==> src/rtl/mcc_run_pkg.sv <==
// Shared types and constants for the run controller: FSM encoding and timestamp width.
package mcc_run_pkg;

  localparam int TS_W = 16;

  typedef enum logic [1:0] {
    ST_IDLE       = 2'd0,
    ST_RESET_HOLD = 2'd1,
    ST_RUN        = 2'd2,
    ST_DONE       = 2'd3
  } run_state_t;

  // Down-counter load value for a phase lasting n cycles (n >= 1).
  function automatic logic [31:0] tmr_load(input int n);
    return 32'(n - 1);
  endfunction

endpackage

==> src/rtl/mcc_run_ctrl_if.sv <==
// Handshake/data bundle between the run controller and its environment.
interface mcc_run_ctrl_if
  import mcc_run_pkg::*;
#(
  parameter int DATA_W = 24
);
  logic              start;
  logic [DATA_W-1:0] programOutput;
  logic              coreReset;
  logic              running;
  logic              done;
  logic [31:0]       cycleCount;
  logic [DATA_W-1:0] capData;
  logic [TS_W-1:0]   capTime;
  logic              capValid;
  logic              capReady;
  logic              capOverflow;

  modport slave (
    input  start, programOutput, capReady,
    output coreReset, running, done, cycleCount,
           capData, capTime, capValid, capOverflow
  );

  modport master (
    output start, programOutput, capReady,
    input  coreReset, running, done, cycleCount,
           capData, capTime, capValid, capOverflow
  );
endinterface

==> src/rtl/mcc_cap_fifo.sv <==
// Capture FIFO with a registered head entry, so the output only moves on a pop
// or on a push into an empty FIFO. A push while full succeeds only alongside a pop.
module mcc_cap_fifo #(
  parameter int WIDTH = 24,
  parameter int DEPTH = 8
) (
  input  logic             clk,
  input  logic             rst_n,
  input  logic             i_flush,
  input  logic             i_push,
  input  logic             i_pop,
  input  logic [WIDTH-1:0] i_din,
  output logic [WIDTH-1:0] o_dout,
  output logic             o_full,
  output logic             o_empty
);
  localparam int PW = $clog2(DEPTH);

  logic [WIDTH-1:0] r_mem [DEPTH];
  logic [PW-1:0]    r_wr_ptr;
  logic [PW-1:0]    r_rd_ptr;
  logic [PW:0]      r_count;
  logic [WIDTH-1:0] r_head;

  logic             w_do_pop;
  logic             w_do_push;
  logic [PW-1:0]    w_rd_next;

  assign o_empty   = (r_count == '0);
  assign o_full    = (r_count == (PW+1)'(DEPTH));
  assign w_do_pop  = i_pop && !o_empty && !i_flush;
  assign w_do_push = i_push && (!o_full || w_do_pop) && !i_flush;
  assign w_rd_next = r_rd_ptr + 1'b1;
  assign o_dout    = r_head;

  always_ff @(posedge clk) begin
    if (w_do_push) r_mem[r_wr_ptr] <= i_din;
  end

  always_ff @(posedge clk or negedge rst_n) begin
    if (!rst_n) begin
      r_wr_ptr <= '0;
      r_rd_ptr <= '0;
      r_count  <= '0;
      r_head   <= '0;
    end else if (i_flush) begin
      r_wr_ptr <= '0;
      r_rd_ptr <= '0;
      r_count  <= '0;
    end else begin
      if (w_do_push) r_wr_ptr <= r_wr_ptr + 1'b1;
      if (w_do_pop)  r_rd_ptr <= w_rd_next;
      case ({w_do_push, w_do_pop})
        2'b10:   r_count <= r_count + 1'b1;
        2'b01:   r_count <= r_count - 1'b1;
        default: r_count <= r_count;
      endcase
      // With one entry left, the next head can only come from a same-cycle push.
      if (w_do_pop) begin
        if (r_count != (PW+1)'(1)) r_head <= r_mem[w_rd_next];
        else if (w_do_push)        r_head <= i_din;
      end else if (w_do_push && o_empty) begin
        r_head <= i_din;
      end
    end
  end

endmodule

==> src/rtl/mcc_run_ctrl.sv <==
// Reset/run sequencer for a controlled core, capturing changes of its output bus into a FIFO.
// Optional macro MCC_RUN_CTRL_TIMESTAMP_EN stores cycleCount[15:0] with each capture.
//
//   state       | meaning
//   ------------+---------------------------------------------------------
//   IDLE        | core held in reset, waiting for start
//   RESET_HOLD  | core held in reset for RESET_CYCLES, FIFO/counters cleared
//   RUN         | core released, cycles counted, output changes captured
//   DONE        | core keeps running, counting and capture stopped
module mcc_run_ctrl
  import mcc_run_pkg::*;
#(
  parameter int DATA_W       = 24,
  parameter int RESET_CYCLES = 4,
  parameter int RUN_CYCLES   = 401,
  parameter int FIFO_DEPTH   = 8
) (
  input  logic          mainClock,
  input  logic          reset,
  mcc_run_ctrl_if.slave bus
);

`ifdef MCC_RUN_CTRL_TIMESTAMP_EN
  localparam int FIFO_W = DATA_W + TS_W;
`else
  localparam int FIFO_W = DATA_W;
`endif

  run_state_t        r_state;
  logic [31:0]       r_tmr;
  logic [31:0]       r_cycle_cnt;
  logic [DATA_W-1:0] r_last;
  logic              r_overflow;
  logic              r_core_reset;
  logic              r_running;
  logic              r_done;

  logic              w_push;
  logic              w_pop;
  logic              w_flush;
  logic              w_full;
  logic              w_empty;
  logic [FIFO_W-1:0] w_fifo_din;
  logic [FIFO_W-1:0] w_fifo_dout;

  assign w_push  = (r_state == ST_RUN) && (bus.programOutput != r_last);
  assign w_pop   = bus.capReady && !w_empty;
  assign w_flush = bus.start && ((r_state == ST_IDLE) || (r_state == ST_DONE));

  always_ff @(posedge mainClock or negedge reset) begin
    if (!reset) begin
      r_state      <= ST_IDLE;
      r_tmr        <= '0;
      r_cycle_cnt  <= '0;
      r_last       <= '0;
      r_overflow   <= 1'b0;
      r_core_reset <= 1'b1;
      r_running    <= 1'b0;
      r_done       <= 1'b0;
    end else begin
      case (r_state)
        ST_IDLE, ST_DONE: begin
          if (bus.start) begin
            r_state      <= ST_RESET_HOLD;
            r_tmr        <= tmr_load(RESET_CYCLES);
            r_cycle_cnt  <= '0;
            r_last       <= '0;
            r_overflow   <= 1'b0;
            r_core_reset <= 1'b1;
            r_running    <= 1'b0;
            r_done       <= 1'b0;
          end
        end
        ST_RESET_HOLD: begin
          if (r_tmr == '0) begin
            r_state      <= ST_RUN;
            r_tmr        <= tmr_load(RUN_CYCLES);
            r_core_reset <= 1'b0;
            r_running    <= 1'b1;
          end else begin
            r_tmr <= r_tmr - 32'd1;
          end
        end
        ST_RUN: begin
          r_cycle_cnt <= r_cycle_cnt + 32'd1;
          // The last-value register tracks the bus even when the push is dropped.
          if (w_push) r_last <= bus.programOutput;
          if (w_push && w_full && !w_pop) r_overflow <= 1'b1;
          if (r_tmr == '0) begin
            r_state   <= ST_DONE;
            r_running <= 1'b0;
            r_done    <= 1'b1;
          end else begin
            r_tmr <= r_tmr - 32'd1;
          end
        end
        default: r_state <= ST_IDLE;
      endcase
    end
  end

`ifdef MCC_RUN_CTRL_TIMESTAMP_EN
  assign w_fifo_din  = {r_cycle_cnt[TS_W-1:0], bus.programOutput};
  assign bus.capTime = w_fifo_dout[FIFO_W-1:DATA_W];
`else
  assign w_fifo_din  = bus.programOutput;
  assign bus.capTime = '0;
`endif

  mcc_cap_fifo #(
    .WIDTH (FIFO_W),
    .DEPTH (FIFO_DEPTH)
  ) u_fifo (
    .clk     (mainClock),
    .rst_n   (reset),
    .i_flush (w_flush),
    .i_push  (w_push),
    .i_pop   (bus.capReady),
    .i_din   (w_fifo_din),
    .o_dout  (w_fifo_dout),
    .o_full  (w_full),
    .o_empty (w_empty)
  );

  assign bus.coreReset   = r_core_reset;
  assign bus.running     = r_running;
  assign bus.done        = r_done;
  assign bus.cycleCount  = r_cycle_cnt;
  assign bus.capData     = w_fifo_dout[DATA_W-1:0];
  assign bus.capValid    = !w_empty;
  assign bus.capOverflow = r_overflow;

endmodule

==> src/flat_wrapper.sv <==
// flat-port wrapper written by rule: the top's interface ports become plain ports
module mcc_run_ctrl_flat import mcc_run_pkg::*;
#(
  parameter int DATA_W       = 24,
  parameter int RESET_CYCLES = 4,
  parameter int RUN_CYCLES   = 401,
  parameter int FIFO_DEPTH   = 8
)
  (mainClock, reset, bus_start, bus_programOutput, bus_capReady, bus_coreReset, bus_running, bus_done, bus_cycleCount, bus_capData, bus_capTime, bus_capValid, bus_capOverflow);
  mcc_run_ctrl_if #(.DATA_W(DATA_W)) bus_i ();
  input  logic mainClock;
  input  logic reset;
  input wire logic [$bits(bus_i.start)-1:0] bus_start;
  input wire logic [$bits(bus_i.programOutput)-1:0] bus_programOutput;
  input wire logic [$bits(bus_i.capReady)-1:0] bus_capReady;
  output wire logic [$bits(bus_i.coreReset)-1:0] bus_coreReset;
  output wire logic [$bits(bus_i.running)-1:0] bus_running;
  output wire logic [$bits(bus_i.done)-1:0] bus_done;
  output wire logic [$bits(bus_i.cycleCount)-1:0] bus_cycleCount;
  output wire logic [$bits(bus_i.capData)-1:0] bus_capData;
  output wire logic [$bits(bus_i.capTime)-1:0] bus_capTime;
  output wire logic [$bits(bus_i.capValid)-1:0] bus_capValid;
  output wire logic [$bits(bus_i.capOverflow)-1:0] bus_capOverflow;
  assign bus_i.start = bus_start;
  assign bus_i.programOutput = bus_programOutput;
  assign bus_i.capReady = bus_capReady;
  assign bus_coreReset = bus_i.coreReset;
  assign bus_running = bus_i.running;
  assign bus_done = bus_i.done;
  assign bus_cycleCount = bus_i.cycleCount;
  assign bus_capData = bus_i.capData;
  assign bus_capTime = bus_i.capTime;
  assign bus_capValid = bus_i.capValid;
  assign bus_capOverflow = bus_i.capOverflow;
  mcc_run_ctrl #(.DATA_W(DATA_W), .RESET_CYCLES(RESET_CYCLES), .RUN_CYCLES(RUN_CYCLES), .FIFO_DEPTH(FIFO_DEPTH)) u_core (.mainClock(mainClock), .reset(reset), .bus(bus_i));
endmodule
==> config.mk <==
export PLATFORM = ihp-sg13g2
export DESIGN_NAME = mcc_run_ctrl_flat
export DESIGN_NICKNAME = d
export VERILOG_FILES = /design/src/rtl/mcc_run_pkg.sv /design/src/rtl/mcc_run_ctrl_if.sv /design/src/rtl/mcc_cap_fifo.sv /design/src/rtl/mcc_run_ctrl.sv /design/src/flat_wrapper.sv
export SDC_FILE = /design/constraint.sdc
export NUM_CORES = 1
export LEC_CHECK = 0
export BUFFER_PORTS_ARGS = -buffer_cell sg13g2_buf_1
export CAP_MARGIN = 20
export CORE_ASPECT_RATIO = 0.75
export CORE_UTILIZATION = 60
export DETAILED_ROUTE_END_ITERATION = 8
export GPL_TIMING_DRIVEN = 0
export PLACE_DENSITY = 0.9
export SLEW_MARGIN = 20
export SYNTH_ARGS = -nofsm -noshare
export SYNTH_HDL_FRONTEND = slang
export SYNTH_SLANG_ARGS = --single-unit
==> constraint.sdc <==
create_clock -name mainClock -period 2.4 [get_ports mainClock]
set_input_delay 0.72 -clock mainClock [delete_from_list [all_inputs] [get_ports mainClock]]
set_output_delay 0.72 -clock mainClock [all_outputs]
set_load 0.03 [all_outputs]
Word-level counts from Yosys, hierarchy flattened
Memory sizes are Yosys's and may differ from the RTL's.
Index checks and enable logic that the tools add are counted.
W data, S select, Z words.

operators by class
  $add $sub $neg = 6
  equality and inequality tests = 15
  mux-type cells = 34
  bitwise gates (word level) = 1
  reductions and logical operators = 33

operator list
  kind                     count
  $mux W24                 6
  $mux W32                 4
  $pmux W32 S3             1
  $pmux W32 S2             1
  $pmux W24 S2             1
  $add A32 B1 Y32 const B  1
  $logic_not A32 Y1        1
  $sub A32 B1 Y32 const B  1
  $ne A24 B24 Y1           1
  $reduce_and A3 Y1        6
  $mux W3                  4
  $ne A2 B2 Y1 const B     5
  $reduce_bool A2 Y1       5
  $logic_and A1 B1 Y1      9
  $pmux W4 S2              1
  $mux W1                  7
  $add A3 B1 Y3 const B    2
  $eq A2 B2 Y1 const B     3
  $mux W2                  3
  $pmux W1 S2              3
  $pmux W2 S3              1
  $add A4 B1 Y4 const B    1
  $eq A2 B1 Y1 const B     2
  $eq A4 B4 Y1 const B     1
  14 further kinds         19

storage, ports and cells
  register bits = 128
  RAM bits = 192
  input port bits = 28
  output and inout port bits = 77
  word-level logic and storage cells = 102
  memories = 1

memories
  memory               words  bits a word  read ports  clocked after memory_dff  write ports  line                source
  u_core.u_fifo.r_mem  8      24           1           0                         1            mcc_cap_fifo.sv:19  logic [WIDTH-1:0] r_mem [DEPTH];

Longest topological paths before layout
Gate-level depths: netlist of run 1.

  depth after elaboration = 11
  depth in mapped cells = 10
  gate-level depth less buffers = 6

Cells and area by module
A second synthesis of run 1 with hierarchy kept.

second synthesis, totals
  cells, all modules = 1445
  area total of the unflattened synthesis = 30257.4 um^2

modules (own cells, without submodules)
  module        times used  cells each  area each (um^2)  sequential area each (um^2)
  mcc_cap_fifo  1           787         19937.8           11071.5
  mcc_run_ctrl  1           658         10319.6           4604.9

Least setup slack after synthesis of run 1
Ideal clock, no wire load.

  kind = input -> register
  start = input bus_programOutput[16]
  end = memory u_core.u_fifo.r_mem[1][10]
  library setup time = 122 ps
  data arrival time = 1889 ps
  data required time = 2278 ps
  setup slack = 389 ps
  stages = 9
  buffers on the path = 3
  cells stage by stage = xor2_1 -> nor4_1 -> nand4_1 -> o21ai_1 -> buf_2 -> or3_1 -> buf_1 -> buf_2 -> mux2_1

between the ends
  cells in the longest elaborated chain, start to end = 6

RTL lines
  item                              line                source
  start: declaration                flat_wrapper.sv:14  input wire logic [$bits(bus_i.programOutput)-1:0] bus_programOutput;
  $ne A24 B24 Y1                    mcc_run_ctrl.sv:46  assign w_push = (r_state == ST_RUN) && (bus.programOutput != r_last);
  $logic_and A1 B1 Y1               mcc_run_ctrl.sv:46
  $logic_and A1 B1 Y1 (2 in a row)  mcc_cap_fifo.sv:32  assign w_do_push = i_push && (!o_full || w_do_pop) && !i_flush;
  $mux W1                           mcc_cap_fifo.sv:37  if (w_do_push) r_mem[r_wr_ptr] <= i_din;
  $mux W1 (not written as such)     mcc_cap_fifo.sv:37
  end: declaration                  mcc_cap_fifo.sv:19

Every way passes these cells.

Worst setup path after layout of run 1
  start = input bus_capReady
  end = register u_core.u_fifo.r_head[23] (netlist: u_core.u_fifo.o_dout[23])

between the ends
  cells in the longest elaborated chain, start to end = 8
  elaborated cells between the ends (all ways) = 10
  those cells by class = eq/ne: 1; mux: 1; reduce/logical: 8

RTL lines
  item                                line                source
  start: declaration                  flat_wrapper.sv:15  input wire logic [$bits(bus_i.capReady)-1:0] bus_capReady;
  $logic_and A1 B1 Y1 * (2 in a row)  mcc_cap_fifo.sv:31  assign w_do_pop = i_pop && !o_empty && !i_flush;
  $logic_or A1 B1 Y1                  mcc_cap_fifo.sv:32
  $logic_and A1 B1 Y1 (2 in a row)    mcc_cap_fifo.sv:32
  $logic_and A1 B1 Y1                 mcc_cap_fifo.sv:62  end else if (w_do_push && o_empty) begin
  $reduce_bool A2 Y1 (no line)        n/a
  $reduce_and A3 Y1 (no line)         n/a
  end signal: assignment              mcc_cap_fifo.sv:60  if (r_count != (PW+1)'(1)) r_head <= r_mem[w_rd_next];
  end signal: assignment              mcc_cap_fifo.sv:61  else if (w_do_push) r_head <= i_din;
  end signal: assignment              mcc_cap_fifo.sv:63  r_head <= i_din;
  end: declaration                    mcc_cap_fifo.sv:23  logic [WIDTH-1:0] r_head;

Mark *: on every way between the ends. The rest lies on a longest branch, timed or not.
A chain may end at the register's enable or synchronous reset.

==> impl_results.md, run 1 <==
- Core Util, Final: 0.726
- Yosys top cell area share: 0.549
- Reg clk slew, reported paths: 0.03 ns
- Worst Hold Class: flop to flop
- Congestion Overflow GR: 0
- Top post-synthesis cells by area: dfrbpq_1 (55%), mux2_1 (16%), mux4_1 (6.4%), o21ai_1 (3.3%), buf_1 (2.3%)
- Top post-synthesis cells by count: dfrbpq_1 (320), mux2_1 (249), o21ai_1 (105)
- Placed Area: 31500 sq um
- Seq/Total Area, Yosys: 0.549
- Tmin final: 2.38 ns
- WL/cell: 35.8 um
- Remaining DRCs: 0
- Tapcells: 0
- #FFs+latches synth: 320
- GPL Wtd Cong: 0.463
- Syn Area/Cell: 21.6 sq um
- Leak: 1070 nW
- Area added between synthesis and finish: 18.3%
- Worst Skew: 0.00901 ns
- Routed Antenna Nets: 0
- Ys Warns: 1
- CTS H-tree depth: 3
- Final Hold Viols: 0
- R2r setup slk: 0.06 ns
- Root Buffer: buf_8
- Ports: 105
- Post-DP HPWL: 46700 um
- Layout cell share with drive strength beyond 1: 0.0796
- Final period util: 0.991
- Cts bufs inserted: 49
- Crit. End Element: flop
- Largest net degree at the start of global routing: 9
- Worst skew pair latency: 0.31 ns
- Clock Sinks: 320
- Maximum clock rate: 0.420 GHz
- # fillers: 1741
- Worst-margin pin slew: 0.541 ns
- Core area: 46600 sq um
- Number of nets in the layout: 1815
- DR vias: 11981
- Power Total: 15.1 mW
- Drt initial violations: 839
- Post-synthesis cell count: 1323
- Max-slew headroom: 0.784
- Hold_buf cts: 0
- Site Rows: 49
- # diodes: 0
- GRT Util Overall: 0.126
- Netlist Area Pre-Place: 28600 sq um
- VDD IR max: 12400 uV
- Post-synth top area cell: dfrbpq_1
- Worst Path Arrival: 2.57 ns
- Post-Route WL: 64000 um
- Die area: 64300 sq um
- Crit path launch type: input pin
- WP data required: 2.59 ns
- Initial antenna violation count: 0
- CP Max Fanout: 8
- Max-fanout violation count: 0
- Max-cap violation count: 0
- Max clock buf depth: 3
- Most numerous cell in the Yosys netlist: dfrbpq_1
- Number of global-route vias before repair: 12182
- Run status: finished, final reports clean
- Die H: 224 um
- DR pass1 iterations: 5
- Port Buf Inserts: 87
- Initial Util: 0.613
- Final setup viols: 0
- Worst Setup Path Type: input pin to flop
- First-pass GRT wire length: 94400 um
- CTS tree: built
- Synth unique cells: 36
- Design Area, Final: 33800 sq um
- Synth Flop Type: dfrbpq_1
- Final Max Slew Viols: 0
- Die X: 287 um
- PD cells: 448 nW/um^2
- Via/cell ratio: 6.71
[final cells by class]
cell class / count / area (sq um) / share of cell area
inverter: 25 / 136 / 0.00402
multi-input combinational: 831 / 11500 / 0.339
tie: 208 / 1510 / 0.0446
clock buffer: 49 / 2030 / 0.0599
sequential: 320 / 15700 / 0.464
buffer: 144 / 1330 / 0.0392
timing repair buffer: 208 / 1660 / 0.0491
[final timing paths]
| kind | from | endpoint | cells past startpoint |
|---|---|---|---|
| worst max register to register | u_core.u_fifo.r_count[1]$_DFFE_PN0P_ | u_core.u_fifo.o_dout[23]$_DFFE_PN0P_ | 12 |
| worst min-delay path | u_core.r_tmr[31]$_DFFE_PN0P_ | u_core.r_tmr[31]$_DFFE_PN0P_ | 1 |
| min in group asynchronous | reset | u_core.u_fifo.r_wr_ptr[2]$_DFFE_PN0P_ | 3 |
| max in group asynchronous | reset | u_core.bus.cycleCount[2]$_DFFE_PN0P_ | 6 |
| worst min register to register | u_core.r_tmr[31]$_DFFE_PN0P_ | u_core.r_tmr[31]$_DFFE_PN0P_ | 1 |
| worst max-delay path | bus_capReady | u_core.u_fifo.o_dout[23]$_DFFE_PN0P_ | 11 |
[per-layer routing]
metal / share of wire / wire [um] / up-vias / global-route usage
Metal1: - / - / 5689 / -
Metal2: 0.49 / 31300 / 5653 / 0.300
Metal3: 0.44 / 28300 / 623 / 0.204
Metal4: 0.066 / 4220 / 16 / 0.00990
Metal5: 0.0020 / 128 / - / 0
[flip-flops by register name, summed over array words and instances, names as in the netlist]
name and flops:
u_core.u_fifo.r_mem 192, u_core.bus.cycleCount 32, u_core.r_tmr 32, u_core.r_last 24, u_core.u_fifo.o_dout 24, u_core.u_fifo.r_count 4, u_core.u_fifo.r_rd_ptr 3, u_core.u_fifo.r_wr_ptr 3
u_core.r_state 2, u_core.bus.capOverflow 1, u_core.bus.coreReset 1, u_core.bus.done 1, u_core.bus.running 1
[through the flow]
step                      setup WS, ns  hold slack, ns  setup TNS, ns  instances
final                           0.0208           0.275              0       1785
after global routing           -0.0382           0.281         -0.414       1785
after CTS                      0.00161           0.272              0       1781
after detailed placement        -0.624           0.265         -87.76       1730
after global placement           -1.78           0.265        -262.16       1616
after floorplan                  0.389           0.253              0       1529
[timing repair]
action / 4_1_cts / 5_1_grt
cloned: 0 / 0
setup buffers: 2 / 5
resized for setup: 11 / 39
pin swaps: 2 / 1
endpoints found under the setup margin: 174 / 160
[placed cells by master (no fill, tap or decap), drive strengths merged, types with 5 or more instances in the layout]
cell type and count:
a21o 9, a21oi 65, a22oi 5, and2 37, buf 401, dfrbpq 320, inv 25, mux2 249
mux4 48, nand2 78, nand2b 13, nand3 36, nand3b 7, nand4 9, nor2 42, nor2b 29
nor3 17, nor4 26, o21ai 105, or2 5, or3 8, tiehi 192, tielo 16, xor2 29
[critical path, cell delays in order]
cell,delay [ns]
buf_2,0.06
buf_1,0.16
nor2b_1,0.26
nand3_1,0.14
buf_1,0.12
buf_2,0.12
buf_1,0.23
buf_2,0.18
buf_1,0.21
o21ai_1,0.21
mux2_1,0.14
[cells by family (layout without fill, tap and decap cells)]
kind of cell	Yosys count	after routing	share of synthesized area
xor gates and xnor gates	32	32	0.0163
and+or+nand+nor	315	315	0.101
muxes	297	297	0.222
buffers and inverters	170	426	0.0505
AOI/OAI and AO/OA	187	187	0.0614
DFF	320	320	0.549
other	2	208	0.000508
[power breakdown]
part	switching, mW	internal [mW]
logic	1.54	1.39
registers	0.197	7.80
clock network	1.52	2.69
total	3.25	11.9
Power figures use the tool's default switching activity.
==> run 2: changes to the inputs <==
--- a/config.mk
+++ b/config.mk
@@ -6,9 +6,10 @@
 export NUM_CORES = 1
 export LEC_CHECK = 0
 export BUFFER_PORTS_ARGS = -buffer_cell sg13g2_buf_1
-export CAP_MARGIN = 20
+export CELL_PAD_IN_SITES_DETAIL_PLACEMENT = 0
+export CELL_PAD_IN_SITES_GLOBAL_PLACEMENT = 1
 export CORE_ASPECT_RATIO = 0.75
-export CORE_UTILIZATION = 60
+export CORE_UTILIZATION = 51
 export DETAILED_ROUTE_END_ITERATION = 8
 export GPL_TIMING_DRIVEN = 0
 export PLACE_DENSITY = 0.9
==> run 2 against run 1 <==
  * Non-clock buffer count fell by 3
  * Register-to-register slack better by 0.12 ns
  * Setup slack better by 0.049 ns
  * Clock skew about the same
  * Count of clock-buffer cells in the layout stayed put
  * Final area about the same
  * Cell count is 0.17% lower
  * Via count shrank 6.7%
==> impl_results.md, run 2 (synthesized netlist as in run 1, its figures left out) <==
- Run status: finished, final reports clean
- GR Layer Usage Metal2: 0.251 (-0.0493)
- Clk network pwr share: 0.279 (about the same)
- Max reg flops: 192 (unchanged)
- First-pass GRT wire length: 92300 um (-2.3%)
- Max clock buf depth: 3 (unchanged)
- Initial antenna violation count: 0 (unchanged)
- Crit-path slowest cell: nor4_1
- Worst reg2reg endpoint: u_core.r_tmr[9]$_DFFE_PN0P_
- Largest net degree at the start of global routing: 9 (unchanged)
- Max-cap violation count: 0 (unchanged)
- Clock Sinks: 320 (unchanged)
- Most frequent cells in the layout: dfrbpq_1 (320), buf_1 (269), mux2_1 (249), tiehi (192), o21ai_1 (105)
- Leak: 1520 nW (+42%)
- Worst skew pair latency: 0.32 ns (about the same)
- Initial Util: 0.523 (-0.0902)
- P_int: 11.9 mW (about the same)
- Cts bufs inserted: 49 (unchanged)
- Via/cell ratio: 6.27 (-6.5%)
- Worst Setup EP: u_core.u_fifo.r_mem[6][20]$_DFFE_PP_
- Worst path most repeated cell: buf_2
- WL/cell: 34.3 um (-4.2%)
- CP max stage delay: 0.52 ns (+0.26 ns)
- Metal3 Usage GRT: 0.184 (-0.0195)
- Post-Route WL: 61200 um (-4.4%)
- Worst Path Arrival: 2.52 ns (-0.05 ns)
- Max-slew headroom: 0.737 (-0.0471)
- Hold_buf cts: 0 (unchanged)
- Ports: 105 (unchanged)
- Max-fanout violation count: 0 (unchanged)
- Remaining DRCs: 0 (unchanged)
- Switch share: 0.215 (about the same)
- Site Rows: 53 (+8.2%)
- GRT Util Overall: 0.108 (-0.0182)
- PD cells: 448 nW/um^2 (about the same)
- Core area: 54600 sq um (+17%)
- Worst R2R Path Depth: 12 (unchanged)
- Reg clk slew, reported paths: 0.03 ns (about the same)
- NetSw: 3.25 mW (about the same)
- Worst-margin pin slew: 0.659 ns (+0.118 ns)
- RSZ-0062 raised after global routing: no
- # diodes: 0 (unchanged)
- Commonest non-fill, non-tap cell in the layout: dfrbpq_1
- DR vias: 11182 (-6.7%)
- Critical path cell sequence: buf_2 > buf_1 > nand2b_1 > nor4_1 > or4_1 > buf_2 > buf_2 > buf_2 > mux2_1
- Number of nets in the layout: 1812 (-0.17%)
- Busiest grt layer: Metal2
- VDD IR max: 8620 uV (-30%)
- Post-DP HPWL: 46700 um (+0.14%)
- GPL Wtd Cong: 0.451 (-2.7%)
- Worst Skew: 0.00870 ns (-0.000311 ns)
- Area added between synthesis and finish: 18.4% (about the same)
- Die X: 308 um (+7.4%)
- Final Max Slew Viols: 0 (unchanged)
- Final Hold Viols: 0 (unchanged)
- Maximum clock rate: 0.429 GHz (+2.1%)
- Port Buf Inserts: 87 (unchanged)
- Routed Antenna Nets: 0 (unchanged)
- TNS Setup: 0 ns (unchanged)
- Final period util: 0.971 (-0.0203)
- Routing usage on Metal4: 0.00228 (-0.00762)
- Layout cell share with drive strength beyond 1: 0.0819 (+0.00238)
- Comb power frac: 0.192 (about the same)
- Number of global-route vias before repair: 11975 (-1.7%)
- CTS H-tree depth: 3 (unchanged)
- CTS tree: built
- FF-to-FF Start: u_core.r_tmr[8]$_DFFE_PN0P_
- # fillers: 2613 (+50%)
- Crit path launch type: input pin
- Congestion Overflow GR: 0 (unchanged)
- Worst Hold Class: flop to flop
- Tmin final: 2.33 ns (-0.0487 ns)
- WP data required: 2.59 ns (about the same)
- Crit. End Element: flop
- Final setup viols: 0 (unchanged)
- Crit path launch: bus_capReady
- Sequential power share: 0.529 (about the same)
- Root Buffer: buf_8
- Die H: 240 um (+7.1%)
- Tapcells: 0 (unchanged)
- Core Util, Final: 0.619 (-0.107)
- Die area: 74000 sq um (+15%)
- Worst Setup Path Type: input pin to flop
- CP Max Fanout: 8 (unchanged)
- R2r setup slk: 0.18 ns (+0.12 ns)
- Largest register by flop count: u_core.u_fifo.r_mem
- DR pass1 iterations: 5 (unchanged)
- Drt initial violations: 649 (-23%)
## run 2: cell types whose count changed in the layout (fill, tap and decap cells not counted)
cell | previous run | this run
nor4_2 | 7 | 11
a21oi_2 | 1 | 0
a21oi_1 | 64 | 65
buf_1 | 273 | 269
buf_8 | 18 | 17
nor4_1 | 19 | 15
buf_2 | 41 | 43
## run 2: worst min-delay path by stage
stage | start | to | depth (start not counted)
6_report | u_core.r_tmr[31]$_DFFE_PN0P_ | u_core.r_tmr[31]$_DFFE_PN0P_ | 1
5_1_grt | u_core.r_tmr[31]$_DFFE_PN0P_ | u_core.r_tmr[31]$_DFFE_PN0P_ | 1
4_1_cts | u_core.r_tmr[31]$_DFFE_PN0P_ | u_core.r_tmr[31]$_DFFE_PN0P_ | 1
3_5_place_dp | u_core.r_tmr[31]$_DFFE_PN0P_ | u_core.r_tmr[31]$_DFFE_PN0P_ | 1
3_3_place_gp | u_core.r_tmr[31]$_DFFE_PN0P_ | u_core.r_tmr[31]$_DFFE_PN0P_ | 1
2_1_floorplan | u_core.r_tmr[31]$_DFFE_PN0P_ | u_core.r_tmr[31]$_DFFE_PN0P_ | 1
## run 2: layer usage
metal / routed length [um] / up-vias
Metal4: 1620 / 4
Metal1: - / 5684
Metal3: 28700 / 232
Metal2: 30800 / 5262
Metal5: 12 / -
## run 2: power by group through the flow
stage	registers, mW	logic, mW	clock network (mW)
after global placement	8.07	2.70	0
after global routing	8.03	3.09	4.42
after floorplan	8.17	1.85	0
after CTS	8.00	2.88	4.24
final	8.00	2.91	4.22
after detailed placement	8.06	2.87	0
## run 2: stage by stage
| step | power (mW) | worst slack [ns] | hold slack [ns] | area (sq um) | instances |
|---|---|---|---|---|---|
| detailed placement | 10.9 | -0.651 | 0.273 | 31500 | 1728 |
| global placement | 10.8 | -1.90 | 0.263 | 30700 | 1616 |
| global route | 15.5 | 0.00265 | 0.288 | 33800 | 1782 |
| floorplan | 10.0 | 0.389 | 0.253 | 30100 | 1529 |
| CTS | 15.1 | 0.00278 | 0.281 | 33600 | 1778 |
| finish | 15.1 | 0.0695 | 0.287 | 33800 | 1782 |
## run 2: critical path: cells and delay by family
kind | cells | cell delay, ns
buffers and inverters | 5 | 0.72
multiplexers | 1 | 0.20
AND/OR/NAND/NOR | 3 | 0.88
## run 2: repair_timing
item                       4_1_cts  5_1_grt
setup buffers                    1        5
resized for setup               22       29
setup endpoints to repair      169      153
pin swaps                        3        4
## run 2: final cells by class
cell class                      count  area [sq um]  share of cell area
Sequential cell                   320         15700               0.464
Timing Repair Buffer              205          1630              0.0482
Multi-Input combinational cell    831         11500               0.341
Buffer                            144          1320              0.0391
Inverter                           25           136             0.00402
Clock buffer                       49          2030              0.0599
Tie cell                          208          1510              0.0446
==> run 3: changes to the inputs <==
--- a/config.mk
+++ b/config.mk
@@ -5,14 +5,15 @@
 export SDC_FILE = /design/constraint.sdc
 export NUM_CORES = 1
 export LEC_CHECK = 0
+export ABC_AREA = 1
 export BUFFER_PORTS_ARGS = -buffer_cell sg13g2_buf_1
 export CELL_PAD_IN_SITES_DETAIL_PLACEMENT = 0
 export CELL_PAD_IN_SITES_GLOBAL_PLACEMENT = 1
 export CORE_ASPECT_RATIO = 0.75
-export CORE_UTILIZATION = 51
+export CORE_UTILIZATION = 48
 export DETAILED_ROUTE_END_ITERATION = 8
 export GPL_TIMING_DRIVEN = 0
-export PLACE_DENSITY = 0.9
+export PLACE_DENSITY = 0.89
 export SLEW_MARGIN = 20
 export SYNTH_ARGS = -nofsm -noshare
 export SYNTH_HDL_FRONTEND = slang
==> run 3 against run 2 <==
  * Maximum frequency is 3.1% lower
  * Sequential share of layout area is 0.42 points lower
  * The run now ends with negative setup slack unresolved
  * Critical endpoint is now u_core.r_tmr[15]$_DFFE_PN0P_
  * Count of clock-buffer cells in the layout stayed put
  * Largest cell class unchanged
  * Synthesized cell count is 26% higher
  * Critical path type is now flop to flop
==> impl_results.md, run 3 <==
- Die H: 242 um (+0.75%)
- Power Total: 18.2 mW (+20%)
- Commonest non-fill, non-tap cell in the layout: dfrbpq_1
- CP max stage delay: 0.18 ns (-0.34 ns)
- WP data required: 2.60 ns (about the same)
- DR top layer: Metal5
- WP depth: 22 (+13)
- Crit path buffers/inverters: 8 (+3)
- CTS tree: built
- Worst skew pair latency: 0.32 ns (about the same)
- Core area: 56100 sq um (+2.8%)
- Layout cell share with drive strength beyond 1: 0.125 (+0.0434)
- Hold_buf cts: 0 (unchanged)
- NetSw: 4.97 mW (+53%)
- Ports: 105 (unchanged)
- CTS H-tree depth: 3 (unchanged)
- Worst Hold Class: flop to flop
- Maximum clock rate: 0.416 GHz (-3.1%)
- Worst Setup EP: u_core.r_tmr[15]$_DFFE_PN0P_
- Reg clk slew, reported paths: 0.03 ns (about the same)
- Clk network pwr share: 0.234 (-0.045)
- Comb power frac: 0.268 (+0.076)
- CP Max Fanout: 8 (unchanged)
- Leak: 1590 nW (+4.2%)
- Worst reg2reg endpoint: u_core.r_tmr[15]$_DFFE_PN0P_
- Post-synth top area cell: dfrbpq_1
- P_int: 13.2 mW (+11%)
- Worst Setup Path Type: flop to flop
- Cell family with most CP delay: simple AND/OR/NAND/NOR gates
- Most numerous cell in the Yosys netlist: dfrbpq_1
- HP Start: u_core.u_fifo.r_mem[0][2]$_DFFE_PP_
- Max reg flops: 192 (unchanged)
- Worst Path Arrival: 2.60 ns (+0.08 ns)
- RSZ-0062 raised after global routing: yes
- Root Buffer: buf_8
- Netlist Area Pre-Place: 27400 sq um (-4.2%)
- Tapcells: 0 (unchanged)
- Area added between synthesis and finish: 24.8%
- # fillers: 2872 (+9.9%)
- DR pass1 iterations: 5 (unchanged)
- Crit-path slowest cell: dfrbpq_2
- Sequential power share: 0.498 (-0.031)
- WL/cell: 32.3 um (-5.9%)
- Top post-synthesis cells by count: dfrbpq_1 (320), nand2_1 (284), o21ai_1 (230)
- Largest net degree at the start of global routing: 9 (unchanged)
- Max-cap violation count: 0 (unchanged)
- Post-synthesis cell count: 1671 (+26%)
- Run status: finished, violations left
- Site Rows: 54 (+1.9%)
- Inst Count DP: 2103 (+22%)
- Final Max Slew Viols: 0 (unchanged)
- Worst Skew: 0.00951 ns (+0.000809 ns)
- Worst Slack Setup Final: -0.00579 ns (-0.0753 ns)
- Drt initial violations: 908 (+40%)
- FF-to-FF Start: u_core.r_tmr[0]$_DFFE_PN0P_
- Crit path launch: u_core.r_tmr[0]$_DFFE_PN0P_
- Yosys top cell area share: 0.573 (+0.0242)
- Number of global-route vias before repair: 13701 (+14%)
- Max-slew headroom: 0.861 (+0.124)
- PD cells: 532 nW/um^2 (+19%)
- GPL Wtd Cong: 0.509 (+13%)
- Number of nets in the layout: 2225 (+23%)
- Max clock buf depth: 3 (unchanged)
- Ys Warns: 1 (unchanged)
- Final Hold Viols: 0 (unchanged)
- Most frequent cells in the layout: dfrbpq_1 (316), buf_1 (274), nand2_1 (246), o21ai_1 (230), tiehi (192)
- Max-fanout violation count: 0 (unchanged)
- Crit. End Element: flop
- Metal3 wire length: 34500 um (+20%)
- Routed Antenna Nets: 0 (unchanged)
- Synth unique cells: 33 (-8.3%)
- Post-DP HPWL: 53600 um (+15%)
- Top post-synthesis cells by area: dfrbpq_1 (57%), o21ai_1 (7.6%), nand2_1 (7.5%), a22oi_1 (3.9%), a21oi_1 (3.2%)
- Initial Util: 0.487 (-0.0356)
- Die X: 311 um (+0.78%)
- Congestion Overflow GR: 0 (unchanged)
- Tmin final: 2.41 ns (+0.0753 ns)
- Clock Sinks: 320 (unchanged)
- Flip-flop and latch area: 15700 sq um (about the same)
- Post-Route WL: 70900 um (+16%)
- Syn Area/Cell: 16.4 sq um (-24%)
- First-pass GRT wire length: 104000 um (+13%)
- Worst R2R Path Depth: 22 (+10)
- # diodes: 0 (unchanged)
- #FFs+latches synth: 320 (unchanged)
- Metal4 wire length: 2890 um (+78%)
- DP Worst Slack: -1.03 ns (-0.381 ns)
- Cts bufs inserted: 49 (unchanged)
- Metal2 WL: 33400 um (+8.5%)
- Worst-margin pin slew: 0.349 ns (-0.310 ns)
- Area of the multi-input gates: 10200 sq um (-11%)
- VDD IR max: 13500 uV (+56%)
- Initial antenna violation count: 0 (unchanged)
- Via/cell ratio: 6.25 (-0.41%)
- Switch share: 0.274 (+0.0588)
- Port Buf Inserts: 88 (+1.1%)
- Crit path launch type: flop
- Final setup viols: 1 (+1)
- Failing checks: negative setup slack
- Cell Count, Final, Fillers Out: 2195 (+23%)
- Die area: 75100 sq um (+1.5%)
- Largest register by flop count: u_core.u_fifo.r_mem
- Synth Flop Type: dfrbpq_1
- R2r setup slk: -0.006 ns (-0.19 ns)
- Seq/Total Area, Yosys: 0.573 (+0.0242)
- Remaining DRCs: 0 (unchanged)
- Critical path cell sequence: nor2_2 > nand4_1 > buf_4 > nor3_2 > nand4_1 > buf_4 > nor3_2 > nand4_1 > buf_2 > nor3_2 > buf_1 > nand4_1 > buf_2 > nor3_2 > nand3_1 > nand2_2 > buf_8 > buf_8 > buf_8 > nor2b_1 > nand2_2 > nand2_2
- DR vias: 13717 (+23%)
- GRT Util Overall: 0.121 (+0.0129)
- Final period util: 1.00 (+0.0314)
==> run 3: cell count changes in the layout (fill, tap and decap cells not counted), moves of 16 or more <==
cell / delta
a21o_1: +16
a21oi_1: +27
a22oi_1: +94
and2_1: -33
buf_8: +16
inv_1: +96
mux2_1: -248
mux4_1: -48
nand2_1: +169
nand2_2: +73
nand3_1: +51
nor2_1: +57
o21ai_1: +125
==> run 3: worst reg2reg max path, stage by stage, from the launching register on <==
cell      delay (ns)
dfrbpq_2        0.18
nor2_2          0.09
nand4_1         0.15
buf_4           0.11
nor3_2          0.09
nand4_1         0.14
buf_4           0.11
nor3_2          0.09
nand4_1         0.10
buf_2           0.11
nor3_2          0.11
buf_1           0.10
nand4_1         0.13
buf_2           0.13
nor3_2          0.09
nand3_1         0.13
nand2_2         0.06
buf_8           0.09
buf_8           0.07
buf_8           0.07
nor2b_1         0.05
nand2_2         0.04
nand2_2         0.04
==> run 3: worst min-delay path by stage <==
stage	to	slack [ns]	cells after the start
global route	u_core.u_fifo.r_mem[4][1]$_DFFE_PP_	0.30	2
global placement	u_core.u_fifo.r_mem[6][6]$_DFFE_PP_	0.28	2
CTS	u_core.u_fifo.r_mem[6][6]$_DFFE_PP_	0.29	2
finish	u_core.u_fifo.r_mem[0][2]$_DFFE_PP_	0.29	2
floorplan	u_core.u_fifo.r_mem[1][0]$_DFFE_PP_	0.27	2
detailed placement	u_core.u_fifo.r_mem[6][6]$_DFFE_PP_	0.28	2
==> run 3: kinds of logic (layout without fill, tap and decap cells) <==
group           Yosys count  in the layout  synth area share
mux                       1              1          0.000663
buf+inv                 242            560            0.0629
xor+xnor                 31             31            0.0164
compound gates          455            455             0.161
other cells               2            208          0.000530
simple gates            620            620             0.185
flops                   320            320             0.573
==> run 3: power by group through the flow <==
stage | registers, mW | clock network (mW) | logic [mW]
final | 9.03 | 4.25 | 4.87
after global routing | 9.10 | 4.42 | 5.28
after CTS | 9.02 | 4.23 | 4.64
after detailed placement | 9.07 | 0 | 4.12
after global placement | 9.06 | 0 | 3.81
after floorplan | 9.18 | 0 | 2.42
==> run 3: routing by layer <==
layer	up-vias	global-route usage
Metal1	6730	-
Metal2	6537	0.274
Metal3	439	0.214
Metal4	11	0.00109
Metal5	-	0
==> run 3: cell type report <==
class,count,share of cell area
sequential,320,0.459
clock buffer,49,0.0594
timing repair buffer,269,0.0821
tie,208,0.0442
multi-input combinational,1107,0.300
inverter,127,0.0209
buffer,115,0.0345
==> run 3: repair_timing <==
item	4_1_cts	5_1_grt
pin swaps	21	32
setup buffers	34	23
endpoints found under the setup margin	255	256
gates cloned	0	0
hold endpoints to repair	0	0
resized for setup	173	75
==> run 3: per-stage QoR <==
stage / hold WS [ns] / utilization / instance area, sq um / setup TNS (ns)
after floorplan: 0.268 / - / 28900 / 0
after global placement: 0.277 / 0.525 / 29500 / -354.67
after detailed placement: 0.281 / 0.543 / 30500 / -173.26
after CTS: 0.289 / 0.600 / 33700 / -0.849
after global routing: 0.295 / 0.608 / 34100 / -3.55
final: 0.289 / 0.608 / 34100 / -0.00579
